[src/rtl/polygon_loader.sv]
// Double-buffered vertex loader: assembles a polygon in a shadow bank and swaps it into the active bank on new_frame_in.
// Optional POLYGON_LOADER_BBOX_EN adds a bounding box that is tracked per polygon and swapped together with the banks.
module polygon_loader #(
    parameter int unsigned MAX_NUM_VERTICES = 8,
    parameter int unsigned COORD_WIDTH      = 32,
    localparam int unsigned CNT_W           = $clog2(MAX_NUM_VERTICES + 1)
) (
    input  logic                          clk_in,
    input  logic                          rst_in,
    input  logic                          vertex_valid_in,
    output logic                          vertex_ready_out,
    input  logic signed [COORD_WIDTH-1:0] vertex_x_in,
    input  logic signed [COORD_WIDTH-1:0] vertex_y_in,
    input  logic                          vertex_last_in,
    input  logic                          new_frame_in,
    output logic signed [COORD_WIDTH-1:0] poly_xs_out [MAX_NUM_VERTICES],
    output logic signed [COORD_WIDTH-1:0] poly_ys_out [MAX_NUM_VERTICES],
    output logic        [CNT_W-1:0]       num_points_out,
    output logic                          pending_out,
    output logic                          overflow_out,
    output logic                          degenerate_out
`ifdef POLYGON_LOADER_BBOX_EN
    ,
    output logic signed [COORD_WIDTH-1:0] bbox_xmin_out,
    output logic signed [COORD_WIDTH-1:0] bbox_xmax_out,
    output logic signed [COORD_WIDTH-1:0] bbox_ymin_out,
    output logic signed [COORD_WIDTH-1:0] bbox_ymax_out
`endif
);

    localparam int unsigned    IDX_W   = (MAX_NUM_VERTICES > 1) ? $clog2(MAX_NUM_VERTICES) : 1;
    localparam logic [CNT_W-1:0] MAX_CNT = CNT_W'(MAX_NUM_VERTICES);
    localparam logic [CNT_W-1:0] MIN_CNT = CNT_W'(3);

    typedef enum logic {
        ACCEPT  = 1'b0,
        PENDING = 1'b1
    } state_t;

    state_t state;
    state_t state_next;

    logic [CNT_W-1:0]              wr_idx;
    logic [CNT_W-1:0]              shadow_count;
    logic signed [COORD_WIDTH-1:0] shadow_xs [MAX_NUM_VERTICES];
    logic signed [COORD_WIDTH-1:0] shadow_ys [MAX_NUM_VERTICES];
    logic                          overflow_seen;

    logic             handshake;
    logic             store;
    logic             closing;
    logic             swap;
    logic             full;
    logic             keep;
    logic [CNT_W-1:0] close_count;

    assign full        = (wr_idx == MAX_CNT);
    assign close_count = full ? MAX_CNT : wr_idx + CNT_W'(1);
    assign keep        = (close_count >= MIN_CNT);

    always_ff @(posedge clk_in or negedge rst_in) begin
        if (!rst_in) begin
            state <= ACCEPT;
        end else begin
            state <= state_next;
        end
    end

    always_comb begin
        state_next       = state;
        vertex_ready_out = (state == ACCEPT);
        pending_out      = (state == PENDING);
        handshake        = vertex_valid_in && (state == ACCEPT);
        store            = handshake && !full;
        closing          = handshake && vertex_last_in;
        swap             = (state == PENDING) && new_frame_in;
        case (state)
            ACCEPT:  if (closing && keep) state_next = PENDING;
            PENDING: if (new_frame_in) state_next = ACCEPT;
            default: state_next = ACCEPT;
        endcase
    end

    always_ff @(posedge clk_in or negedge rst_in) begin
        if (!rst_in) begin
            wr_idx         <= '0;
            shadow_count   <= '0;
            overflow_seen  <= 1'b0;
            overflow_out   <= 1'b0;
            degenerate_out <= 1'b0;
            num_points_out <= '0;
            for (int unsigned i = 0; i < MAX_NUM_VERTICES; i++) begin
                shadow_xs[i]   <= '0;
                shadow_ys[i]   <= '0;
                poly_xs_out[i] <= '0;
                poly_ys_out[i] <= '0;
            end
        end else begin
            overflow_out   <= 1'b0;
            degenerate_out <= 1'b0;

            if (store) begin
                shadow_xs[wr_idx[IDX_W-1:0]] <= vertex_x_in;
                shadow_ys[wr_idx[IDX_W-1:0]] <= vertex_y_in;
                wr_idx                       <= wr_idx + CNT_W'(1);
            end

            if (handshake && full && !overflow_seen) begin
                overflow_out  <= 1'b1;
                overflow_seen <= 1'b1;
            end

            // Closing after the overflow update: a dropped last beat still pulses, then re-arms for the next polygon.
            if (closing) begin
                overflow_seen <= 1'b0;
                if (keep) begin
                    shadow_count <= close_count;
                end else begin
                    degenerate_out <= 1'b1;
                    wr_idx         <= '0;
                end
            end

            if (swap) begin
                for (int unsigned i = 0; i < MAX_NUM_VERTICES; i++) begin
                    poly_xs_out[i] <= shadow_xs[i];
                    poly_ys_out[i] <= shadow_ys[i];
                end
                num_points_out <= shadow_count;
                wr_idx         <= '0;
            end
        end
    end

`ifdef POLYGON_LOADER_BBOX_EN
    logic signed [COORD_WIDTH-1:0] shadow_xmin;
    logic signed [COORD_WIDTH-1:0] shadow_xmax;
    logic signed [COORD_WIDTH-1:0] shadow_ymin;
    logic signed [COORD_WIDTH-1:0] shadow_ymax;

    always_ff @(posedge clk_in or negedge rst_in) begin
        if (!rst_in) begin
            shadow_xmin   <= '0;
            shadow_xmax   <= '0;
            shadow_ymin   <= '0;
            shadow_ymax   <= '0;
            bbox_xmin_out <= '0;
            bbox_xmax_out <= '0;
            bbox_ymin_out <= '0;
            bbox_ymax_out <= '0;
        end else begin
            if (store) begin
                if (wr_idx == '0) begin
                    shadow_xmin <= vertex_x_in;
                    shadow_xmax <= vertex_x_in;
                    shadow_ymin <= vertex_y_in;
                    shadow_ymax <= vertex_y_in;
                end else begin
                    if (vertex_x_in < shadow_xmin) shadow_xmin <= vertex_x_in;
                    if (vertex_x_in > shadow_xmax) shadow_xmax <= vertex_x_in;
                    if (vertex_y_in < shadow_ymin) shadow_ymin <= vertex_y_in;
                    if (vertex_y_in > shadow_ymax) shadow_ymax <= vertex_y_in;
                end
            end
            if (swap) begin
                bbox_xmin_out <= shadow_xmin;
                bbox_xmax_out <= shadow_xmax;
                bbox_ymin_out <= shadow_ymin;
                bbox_ymax_out <= shadow_ymax;
            end
        end
    end
`endif

endmodule

[config.mk]
export PLATFORM = asap7
export DESIGN_NAME = polygon_loader
export DESIGN_NICKNAME = d
export VERILOG_FILES = /design/src/rtl/polygon_loader.sv
export SDC_FILE = /design/constraint.sdc
export NUM_CORES = 2
export LEC_CHECK = 0
export ABC_AREA = 1
export BUFFER_PORTS_ARGS = -buffer_cell BUFx2_ASAP7_75t_R
export CAP_MARGIN = 20
export CORE_MARGIN = 1
export CORE_UTILIZATION = 59
export CORNER = BC
export CTS_CLUSTER_SIZE = 24
export DETAILED_ROUTE_END_ITERATION = 6
export PLACE_DENSITY = 0.93
export SLEW_MARGIN = 20
export SYNTH_ARGS = -nofsm -noshare
export SYNTH_HDL_FRONTEND = slang
export SYNTH_SLANG_ARGS = --single-unit
[constraint.sdc]
# times in ps, capacitances in fF
create_clock -name clk_in -period 240 [get_ports clk_in]
set_input_delay 36 -clock clk_in [delete_from_list [all_inputs] [get_ports clk_in]]
set_output_delay 36 -clock clk_in [all_outputs]
set_load 2 [all_outputs]
==> impl_metrics.toml <==
[sta]
finalWorstSetupSlack_ps = -4.62
hold_viol = 0
finalSetupViolCount = 19
final_max_slew_viol_count = 0
relSlewSlack = 0.444
layout_min_cycle_time_ps = 245
rsz0062_at_grt = "true"
fin_crit_sh = 1.02
clock.fmax_mhz = 4090
finalSetupTns_ps = -37.0
skew_ps = 11.2
worst_pin_slew_ps = 178

[power]
leakagePower_uw = 0.364
p_seq_frac = 0.394
p_switching_uw = 10700
clkPwrFrac = 0.165
internal_power_uw = 16900
power.density_nw_per_um2 = 33400
p_comb_frac = 0.441
power.share.switching = 0.389
ir_drop_uv = 12200

[cts]
clk_latency_ps = 84
clkTransAtPathRegs_ps = 17
cts_root_buffer = "BUFx8"
clock_sinks = 1040
cts-buffers-inserted = 52
ctsHtreeMaxLevel = 2
cts_buffer_depth = 3
cts_tree = "built"

[placement]
io_buffers = 588
dpl.hpwl_mm = 12.8
gp_congestion = 0.599
placed_area_um2 = 783

[route]
wirelength_mm = 19.4
vias = 52300
top_layer = "M6"
via_per_inst = 7.49
antenna_left = 0
m4_length_mm = 3.69
drc = 0
wl_per_cell_um = 2.78
dr.pass1.iters = 5
wl_m2_mm = 4.63
wl_m3_mm = 10.2
drt_iter0_markers = 1886

[outcome]
status = "complete, but fails checks"
violations = "negative setup slack"

[floorplanning]
start_util = 0.594
rows = 126
die-width_um = 36.2
dieArea_um2 = 1310
pin_count = 589
fp.coreArea_um2 = 1160
die_y_um = 36.2

[synthesis]
ys_warn_count = 1
avgSynthCellArea_um2 = 0.143
ys_types = 24
ys_ff_latch = 1040
synthArstFlopShare = 1.00
ys.flop_type = "DFFASRHQNx1"
synthCells = 4836
synth_seq_area_share = 0.571
netlist_area_um2 = 691

[grt]
first_global_vias = 47000
grt_usage = 0.173
grt_max_degree = 104
grt_overflow = 0
grt_pass1_wl_mm = 28.3

[worst_setup_path]
cp.required_ps = 204
crit_fanout = 66
arrival_ps = 209
end_kind = "primary output"
crit_path_start_kind = "flop"
crit_type = "reg -> out"

[flow_run]
maxCapViolCount = 0

[finish]
nFillCells = 4308
final_area_um2 = 825
nNetsFinal = 6705
drive_gt1_frac = 0.176
antenna_cells = 0
syn_to_final_growth_pct = 19.4

[hold_path]
hp-class = "in -> reg"
-- metal layers --
metal / vias up / GRT usage
M1: 17400 / -
M2: 27400 / 0.362
M3: 6700 / 0.381
M4: 812 / 0.0597
M5: 8 / 0.0470
M6: 0 / 0
M7: - / 0
-- worst max-delay path, stage by stage (launching register included) --
cell and delay, ps:
DFFASRHQNx1 45, BUFx3 19, INVx6 6, BUFx16f 18, BUFx6f 22
-- kinds of logic (layout without fill, tap and decap cells) --
| kind of cell | count (synthesis) | in the layout | synth area share |
|---|---|---|---|
| buffers and inverters | 1426 | 2217 | 0.109 |
| and+or+nand+nor | 1320 | 1320 | 0.176 |
| AOI/OAI and AO/OA | 1045 | 1045 | 0.144 |
| DFF | 1040 | 1040 | 0.571 |
| xor gates and xnor gates | 4 | 4 | 0.000929 |
| other | 1 | 1040 | 0.0000633 |
-- synth_stat cells (4+ instances only) --
library cell  instances  area share
INVx1              1087       0.069
DFFASRHQNx1        1040        0.57
AO21x1              758       0.096
NOR2x1              591       0.075
AND3x1              503       0.064
BUFx2               221       0.023
AOI21x1             200       0.034
NAND2x1              87       0.011
BUFx3                79       0.010
OAI21x1              69       0.012
AND4x1               64      0.0095
NAND3x1              64       0.015
OA21x2               18      0.0027
BUFx4f               17      0.0029
BUFx5                10      0.0017
BUFx6f                7      0.0015
INVx2                 5     0.00042
AND2x2                4     0.00051
XOR2x2                4     0.00093
-- final timing paths --
kind                                start              end  slack (ps)  depth (start not counted)
min reg2reg                 overflow_seen    overflow_seen          40                          1
min                        vertex_x_in[8]    shadow_xs[40]           5                          5
max reg2reg                   pending_out    shadow_xs[69]          -4                          8
max                           pending_out      pending_out          -5                          4
max in group asynchronous          rst_in    shadow_ys[68]         105                          6
min in group asynchronous          rst_in  poly_ys_out[45]           9                          4
-- layout by cell type, fill, tap and decap left out, types with 4 or more instances in the layout --
cell | Yosys | layout
AND3x1 | 503 | 503
XOR2x2 | 4 | 4
NOR2x2 | 2 | 5
NAND2x1 | 87 | 80
AOI21x1 | 200 | 200
OA21x2 | 18 | 18
BUFx2 | 221 | 842
NAND2x2 | 2 | 9
BUFx12 | 0 | 4
NAND3x1 | 64 | 64
BUFx6f | 7 | 70
INVx1 | 1087 | 1086
BUFx8 | 0 | 15
TIEHIx1 | 1 | 1040
DFFASRHQNx1 | 1040 | 1040
NOR2x1 | 591 | 588
OAI21x1 | 69 | 69
AND4x1 | 64 | 64
BUFx16f | 0 | 50
INVx3 | 0 | 4
BUFx3 | 79 | 128
AO21x1 | 758 | 758
-- sequential cells by signal, indices dropped and copies added (netlist names) --
register	flops
shadow_xs	256
poly_xs_out	256
shadow_ys	256
degenerate_out	1
poly_ys_out	256
shadow_count	4
overflow_seen	1
num_points_out	4
wr_idx	4
pending_out	1
overflow_out	1
-- layout make-up --
type                    instances  area, µm²  share of cell area
inverters                    1092       48.0              0.0581
multi-input cells            2369        222               0.269
clock inverters                 8       1.20             0.00145
tie cells                    1040       45.5              0.0551
repair buffers               1041       85.4               0.103
well taps                     316       9.21              0.0112
flip-flops and latches       1040        394               0.478
clock buffers                  76       19.4              0.0235
-- metrics by stage --
step / cells / total power (µW) / hold slack (ps) / setup slack, ps / utilization
global route: 6982 / 28200 / 1.39 / -8.62 / 0.710
detailed placement: 6628 / 22600 / 38.9 / 6.81 / 0.674
finish: 6982 / 27600 / 4.65 / -4.62 / 0.710
CTS: 6960 / 27100 / 0.0249 / 0.241 / 0.707
global placement: 6628 / 22300 / 38.8 / 9.50 / 0.674
floorplan: 5875 / 19500 / 19.1 / 37.5 / -
-- power groups by stage --
stage / clock network (µW) / registers (µW) / logic, µW
after floorplan: 0 / 10800 / 8700
after global placement: 0 / 10900 / 11400
after detailed placement: 0 / 11000 / 11600
after CTS: 4480 / 10800 / 11800
after global routing: 4680 / 11000 / 12600
final: 4540 / 10900 / 12200
-- what timing repair did --
item                                    in CTS  in global routing
pin swaps                                    1                  6
endpoints found under the setup margin       2                354
endpoints found under the hold margin      296                  1
hold buffers                               245                  1
resized for setup                            9                 16
gates cloned                                 0                  2
setup buffers                                3                 19
Power figures use the tool's default switching activity.
